## config.mk

```make
export PLATFORM = ihp-sg13g2
export DESIGN_NAME = seq_counter
export DESIGN_NICKNAME = d
export VERILOG_FILES = /design/src/rtl/seq_counter_pkg.sv /design/src/rtl/seq_table.sv /design/src/rtl/seq_counter.sv
export SDC_FILE = /design/constraint.sdc
export NUM_CORES = 1
export LEC_CHECK = 0
export BUFFER_PORTS_ARGS = -buffer_cell sg13g2_buf_2
export CAP_MARGIN = 20
export CELL_PAD_IN_SITES_DETAIL_PLACEMENT = 1
export CELL_PAD_IN_SITES_GLOBAL_PLACEMENT = 1
export CORE_AREA = 22 22 111 114
export CTS_CLUSTER_DIAMETER = 50
export DETAILED_ROUTE_END_ITERATION = 10
export DIE_AREA = 0 0 133 136
export PLACE_DENSITY_LB_ADDON = 0.15
export SETUP_SLACK_MARGIN = 0.02
export SYNTH_ARGS = -nofsm -noshare
export SYNTH_HDL_FRONTEND = slang
export SYNTH_SLANG_ARGS = --single-unit
```

## constraint.sdc

```tcl
create_clock -name clk -period 2.9 [get_ports clk]
set_clock_uncertainty 0.1 [all_clocks]
set_input_delay 0.29 -clock clk [delete_from_list [all_inputs] [get_ports clk]]
set_output_delay 0.29 -clock clk [all_outputs]
set_load 0.01 [all_outputs]
```

## src/rtl/seq_counter_pkg.sv

```systemverilog
// Shared constants and helpers for the repeating-sequence counter.
// Latency: n/a (compile-time functions and constants only).
// Backpressure: n/a.
package seq_counter_pkg;

  localparam int SEQ_DEFAULT_WIDTH = 3;
  localparam int SEQ_DEFAULT_DEPTH = 5;

  // Entry 0 sits in the LSBs, so the power-on sequence is 0,4,7,2,3.
  localparam logic [SEQ_DEFAULT_DEPTH*SEQ_DEFAULT_WIDTH-1:0] SEQ_DEFAULT_INIT =
    {3'd3, 3'd2, 3'd7, 3'd4, 3'd0};

  // Index width: never narrower than one bit, even for a two-entry table.
  function automatic int addr_width(input int depth);
    return (depth > 2) ? $clog2(depth) : 1;
  endfunction

  // Clamp a requested last index to the top of the table.
  function automatic int sat_last(input int len, input int depth);
    return (len > depth - 1) ? depth - 1 : len;
  endfunction

endpackage

```

## src/rtl/seq_table.sv

```systemverilog
// DEPTH x WIDTH code table: one write port, one combinational read port.
// Latency: write lands on the clock edge; read is combinational from the registers.
// Backpressure: none; a write is accepted every cycle, out-of-range addresses are dropped.
module seq_table
  import seq_counter_pkg::*;
#(
  parameter int                     WIDTH = SEQ_DEFAULT_WIDTH,
  parameter int                     DEPTH = SEQ_DEFAULT_DEPTH,
  parameter logic [DEPTH*WIDTH-1:0] INIT  = SEQ_DEFAULT_INIT,
  localparam int                    AW    = addr_width(DEPTH)
) (
  input  logic             clk,
  input  logic             reset,
  input  logic             wr_en,
  input  logic [AW-1:0]    wr_addr,
  input  logic [WIDTH-1:0] wr_data,
  input  logic [AW-1:0]    rd_addr,
  output logic [WIDTH-1:0] rd_data
);

  // One spare bit so a power-of-two DEPTH still fits in the bound.
  localparam logic [AW:0] DEPTH_LIM = (AW+1)'(DEPTH);

  logic [DEPTH-1:0][WIDTH-1:0] mem;
  logic                        wr_ok;

  assign wr_ok = wr_en && ({1'b0, wr_addr} < DEPTH_LIM);

  // Table storage: reload INIT on reset, otherwise take in-range writes.
  always_ff @(posedge clk or negedge reset) begin
    if (!reset) begin
      mem <= INIT;
    end else if (wr_ok) begin
      mem[wr_addr] <= wr_data;
    end
  end

  // The index is always kept below DEPTH by the controller.
  assign rd_data = mem[rd_addr];

endmodule

```

## src/rtl/seq_counter.sv

```systemverilog
// Repeating-sequence counter: walks a programmable code table forward or reverse and wraps at a runtime last index.
// Latency: en sampled at edge N moves idx/q after edge N; wrap is a registered strobe for the following cycle.
// Backpressure: none; en simply gates advancing, one advance per cycle can be sustained.
module seq_counter
  import seq_counter_pkg::*;
#(
  parameter int                     WIDTH = SEQ_DEFAULT_WIDTH,
  parameter int                     DEPTH = SEQ_DEFAULT_DEPTH,
  parameter logic [DEPTH*WIDTH-1:0] INIT  = SEQ_DEFAULT_INIT,
  localparam int                    AW    = addr_width(DEPTH)
) (
  input  logic             clk,
  input  logic             reset,
  input  logic             en,
  input  logic             dir,
  input  logic             clr,
  input  logic             wr_en,
  input  logic [AW-1:0]    wr_addr,
  input  logic [WIDTH-1:0] wr_data,
  input  logic             len_we,
  input  logic [AW-1:0]    len_data,
  output logic [WIDTH-1:0] q,
  output logic [AW-1:0]    idx,
  output logic [AW-1:0]    last,
  output logic             wrap
);

  localparam logic [AW-1:0] LAST_MAX = AW'(DEPTH - 1);

  logic [AW-1:0] idx_r, idx_nxt;
  logic [AW-1:0] last_r, last_nxt;
  logic [AW-1:0] len_sat;
  logic          wrap_r, wrap_nxt;

  assign len_sat = AW'(sat_last(int'(len_data), DEPTH));

  // Next index / last / wrap. Wrap decisions (and the reverse wrap target)
  // use last as it stood before this edge; a same-edge len_we only counts
  // for the "index now beyond the end" check, which snaps back to 0.
  always_comb begin
    idx_nxt  = idx_r;
    wrap_nxt = 1'b0;
    last_nxt = len_we ? len_sat : last_r;
    if (clr) begin
      idx_nxt = '0;
    end else if (len_we && (idx_r > len_sat)) begin
      idx_nxt = '0;
    end else if (en && !dir) begin
      if (idx_r == last_r) begin
        idx_nxt  = '0;
        wrap_nxt = 1'b1;
      end else begin
        idx_nxt = idx_r + AW'(1);
      end
    end else if (en && dir) begin
      if (idx_r == '0) begin
        idx_nxt  = last_r;
        wrap_nxt = 1'b1;
      end else begin
        idx_nxt = idx_r - AW'(1);
      end
    end
  end

  // Control state register.
  always_ff @(posedge clk or negedge reset) begin
    if (!reset) begin
      idx_r  <= '0;
      last_r <= LAST_MAX;
      wrap_r <= 1'b0;
    end else begin
      idx_r  <= idx_nxt;
      last_r <= last_nxt;
      wrap_r <= wrap_nxt;
    end
  end

  // Reads after a same-edge write return the new data because q is a
  // plain combinational read of the updated registers.
  seq_table #(
    .WIDTH (WIDTH),
    .DEPTH (DEPTH),
    .INIT  (INIT)
  ) u_table (
    .clk     (clk),
    .reset   (reset),
    .wr_en   (wr_en),
    .wr_addr (wr_addr),
    .wr_data (wr_data),
    .rd_addr (idx_r),
    .rd_data (q)
  );

  assign idx  = idx_r;
  assign last = last_r;
  assign wrap = wrap_r;

endmodule
```

* Word-level counts from Yosys, hierarchy flattened
Index checks and enable logic that the tools add are counted.
** Operators by class
- Add/subtract/negate cells :: 2
- Order comparisons :: 6
- Eq/ne operators :: 1
- Muxes and demuxes :: 18
- Reduce and logical (&&, ||, !) cells :: 8
** Operators by type and width (count)
- two-way mux 3 bit :: 9
- bitwise mux 15 bit :: 1
- binary-select mux 3 bit (select 3 bit) :: 1
- demux 3 bit (select 3 bit) :: 1
- less-than comparator 3 x 4 -> 1 bit (second input constant) :: 2
- two-way mux 1 bit :: 6
- logical AND 1 bit :: 5
- nonzero test 4 bit :: 1
- adder 3 x 1 -> 3 bit (second input constant) :: 1
- == test 3 bit :: 1
- greater-or-equal comparator 3 x 1 -> 1 bit (second input constant) :: 1
- > comparator 3 bit :: 1
- > comparator 3 bit (second input constant) :: 1
- logical NOT 3 bit :: 1
- less-than comparator 3 bit (second input constant) :: 1
- subtractor 3 x 1 -> 3 bit (second input constant) :: 1
- logical NOT 1 bit :: 1
** Storage, ports and cells
- Flip-flop bits (word level) :: 22
- Output and inout bits :: 10
- Logic and storage cells :: 43

* Longest topological paths before layout
Gate-level depths: netlist of run 1.
- Depth after elaboration :: 6
- Gate-level depth with buffers :: 6
- Gate-level depth less buffers :: 4

* Cells and area by module
Synthesis of run 1 repeated with hierarchy kept, for this count alone.
** Unflattened totals
- Cells, all modules :: 130
- Area, all modules :: 2268.0 um2
** By module, submodules not included
- seq_table :: instances 1, cells an instance 65, area each 1353.5 um2
- seq_counter :: instances 1, cells an instance 65, area each 914.5 um2

* Least setup slack after synthesis of run 1
Ideal clock, no wire load.
- Path type :: flip-flop to output port
- Start :: reg idx_r[0], in the netlist idx[0]
- End :: out q[2]
- Arrival time :: 0.751 ns
- Path slack :: 1.759 ns
- Stages on the path, launching flop included :: 6
- Buffers on the path :: 2
- Cells stage by stage :: dfrbpq_1 > buf_4 > buf_2 > nor2b_1 > o21ai_1 > a22oi_1
** On the way
- Longest elaborated chain between the ends :: 2
** Ends and longest elaborated chain
- from (decl) :: RTL line seq_counter.sv:30 : logic [AW-1:0] idx_r, idx_nxt;
- from (signal assigned) :: RTL line seq_counter.sv:72 : idx_r <= idx_nxt;
- binary-select mux 3 bit (select 3 bit) :: RTL line seq_table.sv:39 : assign rd_data = mem[rd_addr];
- two-way mux 3 bit (not written as such) :: RTL line seq_table.sv:39
- to (decl) :: RTL line seq_counter.sv:22 : output logic [WIDTH-1:0] q,
No other way between the ends. The select of a mux whose other input is x is not followed.

* Worst setup path after layout of run 1
Same ends and word-level chain as after synthesis.

==> results of run 1 <==
[cells by family after synthesis]
group                  Yosys count  share of synthesized area
AO/OA/AOI/OAI                   32                      0.140
flip-flops                      22                      0.473
AND/OR/NAND/NOR                 51                      0.197
XOR/XNOR                         3                     0.0191
multiplexers                    14                      0.111
buffers and inverters           15                     0.0597
[power by group through the flow]
stage | logic [W] | clock network, W | registers, W
floorplan | 0.0000930 | 0 | 0.000492
global placement | 0.000140 | 0 | 0.000495
detailed placement | 0.000141 | 0 | 0.000496
CTS | 0.000142 | 0.000139 | 0.000491
global route | 0.000156 | 0.000149 | 0.000495
finish | 0.000139 | 0.000132 | 0.000490
[worst min-delay path by stage]
| stage | cells after the start | to | slack (ps) | startpoint |
|---|---|---|---|---|
| 2_1_floorplan | 2 | u_table.mem[12] | 160 | u_table.mem[12] |
| 3_5_place_dp | 2 | u_table.mem[14] | 180 | u_table.mem[14] |
| 3_3_place_gp | 2 | u_table.mem[13] | 180 | u_table.mem[13] |
| 4_1_cts | 2 | idx[2] | 150 | clr |
| 5_1_grt | 2 | idx[0] | 150 | clr |
| 6_report | 2 | idx[0] | 160 | clr |
[cells in the mapped netlist]
library cell / instances / share of area
buf_4: 1 / 0.0064
buf_1: 1 / 0.0032
and3_1: 2 / 0.011
a21oi_1: 6 / 0.024
and4_1: 1 / 0.0064
nor3_1: 2 / 0.0080
nand3_1: 3 / 0.012
a221oi_1: 3 / 0.019
or2_1: 3 / 0.012
a21o_1: 1 / 0.0056
buf_8: 2 / 0.021
a22oi_1: 5 / 0.024
inv_1: 9 / 0.021
nand4_1: 1 / 0.0048
nand2_1: 15 / 0.048
buf_2: 2 / 0.0080
nor2_1: 5 / 0.016
dfrbpq_1: 22 / 0.47
nor2b_1: 12 / 0.048
o21ai_1: 17 / 0.068
mux2_1: 14 / 0.11
nand3b_1: 2 / 0.011
xnor2_1: 2 / 0.013
nand2b_1: 4 / 0.016
xor2_1: 1 / 0.0064
and2_1: 1 / 0.0040
[flip-flops by register name (all words and copies together) (netlist names)]
signal and count:
u_table.mem 15, wrap 1, last 3, idx 3
[layout make-up]
type | instances | area share
clock inverters | 2 | 0.00422
clock buffers | 5 | 0.0281
multi-input cells | 100 | 0.413
flip-flops and latches | 22 | 0.417
repair buffers | 36 | 0.119
inverters | 9 | 0.0190
[layer usage]
metal   vias up  GRT usage  routed length (µm)
Metal2      505      0.106                2790
Metal5        -          0                   0
Metal4        0          0                  40
Metal1      563          -                   -
Metal3        8     0.0592                2110
[through the flow]
step	setup slack [ps]	util	instances	cell area [µm²]
finish	1370	0.320	174	2580
global route	1240	0.320	174	2580
CTS	1340	0.320	174	2580
detailed placement	1570	0.310	167	2500
global placement	1540	0.310	167	2500
floorplan	1760	-	137	2280
[layout by cell type (no fill, tap or decap), types with 4 or more instances in the layout]
master and count:
a21oi_1 6, a22oi_1 5, buf_1 11, buf_2 25, buf_4 5, dfrbpq_1 22
inv_1 11, mux2_1 14, nand2_1 15, nand2b_1 4, nor2_1 5, nor2b_1 12
o21ai_1 17
==> metrics.txt, run 1 <==
outcome finished clean; synthesized area per cell 16.6 µm²; Starting Density 0.283; fin crit share 0.526; RR Startpoint idx[1]; DIE WIDTH 133 µm; die area 0.0181 mm²; Min Hold Slack 160 ps; accumulated negative setup slack 0 ps; I/O pins 26; R2R setup slack 1580 ps; sequential-to-total area share from yosys stat 0.473; initial antenna violation count 0; CP Launch Point idx[0]; pin count of the biggest net entering global routing 9; worst setup path class register to output pin; worst-margin pin slew 351 ps; Sw Share 0.203; Clock Latency Late Sink 190 ps; FMAX 0.655 GHz; Yosys cell types 26; Max stage delay on crit path 210 ps; Slew Limit Fails 0; worst r2r dst wrap; Post-DP HPWL 4.02 mm; first drt pass iteration count 4; row cnt 24; Most common cell on crit path buf_1; Resize count post-CTS 0; LEAKAGE 338 nW; Pwr Total 0.000762 W; pwr/cell area 295 mW/mm²; ant diodes 0; routed vias 1076; Worst Hold Class primary input to register; initial DRC count 37; Reg area 0.00108 mm²; buffers added on ports 25; CTS tree done; post-route ant nets 0; WL final 4.95 mm; Worst EP required 2510 ps; gr ovfl total 0; Fin. Hold Viols 0; P_int 0.000607 W; startpoint types register; Crit path max-delay family buffers and inverters; Tap Cells 0; vias in the first global route 1165; Max-cap violations 0; Sw Pwr 0.000154 W; Clk pin slew, worst setup/hold paths 40 ps; # hold bufs at CTS 0; root buf cell buf_4; Fillers 589; total core area 0.00806 mm²; # DRC 0; share of cells above drive strength 1 0.172; Syn Std Cell Area 0.00228 mm²; worst path bufs/invs 3; WP data arrival 1140 ps; Flop pwr share 0.644; Ys Warns 1; area of the multi-input gates 0.00107 mm²; total track usage 0.0397; Yosys reg bits 22; Critical-path top delay cell dfrbpq_1; R2R depth 6; area delta synth->final 13.3%; Slew HR 0.860; CP Capture Point q[2]; Gate power share 0.182; CTS Buffer Depth 2; endpoints failing setup 0; CP endpoint kind output pin; H-tree lvl count 2; critical-path maximum fanout 8; Clock power frac 0.174; max-fanout violation count 0; global placement routability congestion 0.473; setup bufs post-CTS 0; clk sinks 22; min cycle time layout 1530 ps; Nets 190; Die Height 136 µm; Mapped Nets 153; critical-path cell list buf_1 > buf_1 > nor2b_1 > o21ai_1 > a22oi_1 > buf_2; routed len/inst 28.4 µm; peak supply drop 1.86 mV; Crit. path cell count 6; number of vias per cell 6.18; RSZ-0062 raised after global routing false; first-pass GRT wire length 7.75 mm; Cells after Synth 137; CTS Buf Count 5
No activity file was read; power rests on OpenSTA's default activity.
==> run 2, diff against run 1 <==
==> constraint.sdc (replaced) <==
create_clock -name clk -period 1.45 [get_ports clk]
set_clock_uncertainty 0.1 [all_clocks]
set_input_delay 0.145 -clock clk [delete_from_list [all_inputs] [get_ports clk]]
set_output_delay 0.145 -clock clk [all_outputs]
set_load 0.01 [all_outputs]
==> metrics.txt, run 2 (same netlist as run 1, synthesis figures left out) <==
number of vias per cell 5.94 (-3.9%); endpoints failing setup 0 (unchanged); worst-margin pin slew 342 ps (-9.29 ps); ant diodes 0 (unchanged); total core area 0.00806 mm² (unchanged); DIE WIDTH 133 µm (unchanged); Most common cell on crit path buf_2; CP endpoint kind output pin; accumulated negative setup slack 0 ps (unchanged); worst r2r dst idx[2]; area of the multi-input gates 0.00107 mm² (unchanged); I/O pins 26 (unchanged); area delta synth->final 14.6%; total track usage 0.0394 (-0.000340); CTS Buf Count 5 (unchanged); Slew Limit Fails 0 (unchanged); RR Startpoint idx[1]; most frequent cells in the layout buf_2, dfrbpq_1, o21ai_1; FMAX 0.776 GHz; design area 0.00261 mm² (+1.2%); row cnt 24 (unchanged); WL final 4.87 mm (-1.6%); Max stage delay on crit path 260 ps (+50 ps); worst setup path class register to output pin; post-route ant nets 0 (unchanged); H-tree lvl count 2 (unchanged); share of cells above drive strength 1 0.200 (+0.0276); most common cell after layout, fill and taps aside buf_2; root buf cell buf_4; Biggest register u_table.mem; Pwr Total 0.00153 W (+100%); WP data arrival 1040 ps (-100 ps); Final Util 0.324 (+0.00383); worst path bufs/invs 2 (-1); gr ovfl total 0 (unchanged); vias in the first global route 1182 (+1.5%); CTS tree done; routed len/inst 27.8 µm (-2.1%); Hold Startpoint wr_data[2]; Worst Hold Class primary input to register; pin count of the biggest net entering global routing 9 (unchanged); # DRC 0 (unchanged); Worst Hold End u_table.mem[8]; Max-cap violations 0 (unchanged); first drt pass iteration count 4 (unchanged); clk sinks 22 (unchanged); R2R depth 6 (unchanged); CP Launch Point idx[1]; global placement routability congestion 0.473 (about the same); Crit path max-delay family buffers and inverters; Clk pin slew, worst setup/hold paths 40 ps (about the same); Largest register FFs 15 (unchanged); initial antenna violation count 0 (unchanged); Tap Cells 0 (unchanged); first-pass GRT wire length 7.78 mm (+0.28%); Starting Density 0.283 (unchanged); outcome finished clean; startpoint types register; R2R setup slack 240 ps (-1340 ps); RSZ-0062 raised after global routing false; Nets 191 (+0.53%); max-fanout violation count 0 (unchanged); routed vias 1040 (-3.3%); Worst EP required 1210 ps (-1300 ps); CTS Buffer Depth 2 (unchanged); Reg area 0.00108 mm² (+0.34%); placed inst area 0.00250 mm² (+0.15%); fin crit share 0.889; min cycle time layout 1290 ps; Fillers 600 (+1.9%); die area 0.0181 mm² (unchanged); Clock Latency Late Sink 190 ps (about the same); Critical-path top delay cell dfrbpq_1; LEAKAGE 335 nW (-0.78%); Fin. Hold Viols 0 (unchanged); Die Height 136 µm (unchanged); Hold Path Depth 2 (unchanged); critical-path cell list buf_2 > nor2b_1 > nand2_1 > o21ai_1 > buf_2; pwr/cell area 584 mW/mm² (+98%); peak supply drop 4.23 mV (+130%); Post-DP HPWL 3.99 mm (-0.74%); buffers added on ports 25 (unchanged); Slew HR 0.864 (+0.00370); initial DRC count 16 (-57%); critical-path maximum fanout 8 (unchanged)
==> run 2: changes by cell type in the layout (fill, tap and decap cells not counted) <==
cell           delta
buf_2             +1
dlygate4sd3_1     +1
dfrbpq_1          -2
inv_1             -1
dfrbpq_2          +2
buf_4             +1
inv_2             +1
buf_1             -2
==> run 2: through the flow <==
step / worst slack (ps) / hold WS, ps / cells
floorplan: 441 / 101 / 137
global placement: 246 / 177 / 167
detailed placement: 234 / 178 / 167
CTS: 37.3 / 11.6 / 175
global route: 29.8 / 6.97 / 175
finish: 161 / 23.6 / 175
==> run 2: area by class of cell <==
| type | instances | share of cell area |
|---|---|---|
| Clock buffer | 5 | 0.0278 |
| Clock inverter | 2 | 0.00417 |
| Inverter | 9 | 0.0194 |
| Multi-Input combinational cell | 100 | 0.408 |
| Sequential cell | 22 | 0.414 |
| Timing Repair Buffer | 37 | 0.127 |
==> run 2: timing repair <==
item / CTS / global route
hold endpoints to repair: 1 / 0
resized for setup: 0 / 4
setup buffers: 0 / 0
setup endpoints to repair: 0 / 2
hold buffers: 1 / 0
==> run 2: metal layers <==
metal / global-route usage / wire length, µm / vias up
Metal1: - / - / 567
Metal5: 0 / 0 / -
Metal2: 0.107 / 2860 / 473
Metal3: 0.0572 / 2010 / 0
Metal4: 0 / 0 / 0
==> run 2: power by group <==
part           internal [W]  switching (W)  total, W
clock network      0.000131       0.000130  0.000262
registers          0.000946      0.0000438  0.000990
logic              0.000142       0.000133  0.000275
total               0.00122       0.000307   0.00153
==> run 2: worst max path at each step <==
| stage | endpoint | slack [ps] | cells past startpoint |
|---|---|---|---|
| floorplan | wrap | 440 | 5 |
| global placement | idx[2] | 250 | 6 |
| detailed placement | idx[2] | 230 | 6 |
| CTS | q[0] | 40 | 5 |
| global route | q[0] | 30 | 7 |
| finish | q[0] | 160 | 5 |
==> run 3, diff against run 2 <==
--- a/config.mk
+++ b/config.mk
@@ -7,13 +7,10 @@
 export LEC_CHECK = 0
 export BUFFER_PORTS_ARGS = -buffer_cell sg13g2_buf_2
 export CAP_MARGIN = 20
-export CELL_PAD_IN_SITES_DETAIL_PLACEMENT = 1
-export CELL_PAD_IN_SITES_GLOBAL_PLACEMENT = 1
 export CORE_AREA = 22 22 111 114
 export CTS_CLUSTER_DIAMETER = 50
 export DETAILED_ROUTE_END_ITERATION = 10
 export DIE_AREA = 0 0 133 136
-export PLACE_DENSITY_LB_ADDON = 0.15
 export SETUP_SLACK_MARGIN = 0.02
 export SYNTH_ARGS = -nofsm -noshare
 export SYNTH_HDL_FRONTEND = slang
==> metrics.txt, run 3 (same netlist as run 1, synthesis figures left out) <==
CTS Buffer Depth 2 (unchanged); Nets 192 (+0.52%); ant diodes 0 (unchanged); FMAX 0.767 GHz (-1.2%); Metal3 wire len 2.11 mm (+4.9%); global placement routability congestion 0.496 (+4.9%); post-route ant nets 0 (unchanged); Clock Latency Late Sink 190 ps (about the same); first-pass GRT wire length 6.96 mm (-11%); vias in the first global route 1142 (-3.4%); routed vias 1089 (+4.7%); fin crit share 0.899 (+0.0104); clk sinks 22 (unchanged); Fin. Hold Viols 0 (unchanged); LEAKAGE 351 nW (+4.7%); area of the multi-input gates 0.00107 mm² (unchanged); Largest register FFs 15 (unchanged); pin count of the biggest net entering global routing 9 (unchanged); P_int 0.00122 W (-0.14%); Clock power frac 0.173 (+0.002); critical-path maximum fanout 6 (-2); Sw Pwr 0.000302 W (-1.7%); R2R setup slack 310 ps (+70 ps); worst r2r dst idx[1]; routed len/inst 24.6 µm (-12%); Biggest register u_table.mem; Fillers 539 (-10%); peak supply drop 2.78 mV (-34%); worst-margin pin slew 316 ps (-25.1 ps); initial DRC count 33 (+17); root buf cell buf_4; design area 0.00261 mm² (about the same); Worst Hold Class primary input to register; RR Startpoint idx[1]; row cnt 24 (unchanged); Flop pwr share 0.647 (about the same); endpoints failing setup 0 (unchanged); accumulated negative setup slack 0 ps (unchanged); Slew Limit Fails 0 (unchanged); Clk pin slew, worst setup/hold paths 40 ps (about the same); outcome finished clean; first drt pass iteration count 4 (unchanged); Worst Hold End u_table.mem[8]; CTS Buf Count 5 (unchanged); Metal4 routed WL 105 µm (+105 µm); WL Metal2 2.12 mm (-26%); CP endpoint kind output pin; setup bufs post-CTS 0 (unchanged); Worst EP required 1210 ps (about the same); placed inst area 0.00251 mm² (+0.15%); Tap Cells 0 (unchanged); die area 0.0181 mm² (unchanged); total track usage 0.0350 (-0.00437); RSZ-0062 raised after global routing false; total core area 0.00806 mm² (unchanged); H-tree lvl count 2 (unchanged); startpoint types register; Final Util 0.324 (about the same); most common cell after layout, fill and taps aside buf_2; # DRC 0 (unchanged); number of vias per cell 6.19 (+4.1%); Post-DP HPWL 3.60 mm (-9.8%); min cycle time layout 1300 ps (+15.1 ps); most frequent cells in the layout buf_2, dfrbpq_1, o21ai_1; max-fanout violation count 0 (unchanged); Reg area 0.00108 mm² (-0.34%); pwr/cell area 582 mW/mm² (-0.37%); WL final 4.33 mm (-11%); CP Launch Point idx[2]; Gate power share 0.180 (about the same); WP data arrival 1060 ps (+20 ps); Placed Cells 168 (+0.60%); share of cells above drive strength 1 0.188 (-0.0125); gr ovfl total 0 (unchanged); initial antenna violation count 0 (unchanged); Min Hold Slack 16.0 ps (-7.65 ps); CTS tree done; Starting Density 0.283 (unchanged); I/O pins 26 (unchanged); worst setup path class register to output pin; R2R depth 5 (-1); buffers added on ports 25 (unchanged); Max-cap violations 0 (unchanged); Hold Path Depth 2 (unchanged); area delta synth->final 14.6% (about the same); Hold Startpoint wr_data[2]; Sw Share 0.199 (-0.00246); Slew HR 0.874 (+0.0100); DIE WIDTH 133 µm (unchanged); Die Height 136 µm (unchanged); Cell Count, Final, Fillers Out 176 (+0.57%)
## run 3: critical path, cell delays in order, from the launching register on
cell	delay, ps
dfrbpq_1	250
buf_2	140
nor2b_1	120
a22oi_1	70
or2_1	110
a22oi_1	80
buf_2	100
## run 3: power by group through the flow
stage / Combinational (W) / Clock (W) / Sequential (W)
5_1_grt: 0.000306 / 0.000291 / 0.000994
3_3_place_gp: 0.000271 / 0 / 0.000995
2_1_floorplan: 0.000186 / 0 / 0.000983
3_5_place_dp: 0.000273 / 0 / 0.000996
6_report: 0.000273 / 0.000263 / 0.000984
4_1_cts: 0.000276 / 0.000269 / 0.000986
## run 3: metal layers
metal   share of wire  global-route usage  vias up
Metal1              -                   -      572
Metal2           0.49              0.0842      493
Metal3           0.49              0.0592       24
Metal4          0.024                   0        0
Metal5              0                   0        -
## run 3: stage by stage
stage / worst slack [ps] / power (W)
after global routing: 52.5 / 0.00159
after global placement: 289 / 0.00127
after floorplan: 441 / 0.00117
after detailed placement: 256 / 0.00127
after CTS: 81.6 / 0.00153
final: 146 / 0.00152
## run 3: how the worst max path moves through the flow
stage | endpoint | slack [ps] | depth (start not counted)
6_report | q[2] | 150 | 6
4_1_cts | q[2] | 80 | 6
3_5_place_dp | idx[2] | 260 | 5
5_1_grt | q[0] | 50 | 5
3_3_place_gp | idx[1] | 290 | 5
2_1_floorplan | wrap | 440 | 5
## run 3: final cells by class
cell class,count,share of cell area
sequential,22,0.413
multi-input combinational,100,0.408
timing repair buffer,38,0.129
clock buffer,5,0.0278
inverter,9,0.0188
clock inverter,2,0.00417
## run 3: what timing repair did
item / 4_1_cts / 5_1_grt
setup endpoints to repair: 0 / 3
gates resized for setup: 0 / 3
hold endpoints to repair: 1 / 0
hold buffers: 1 / 0
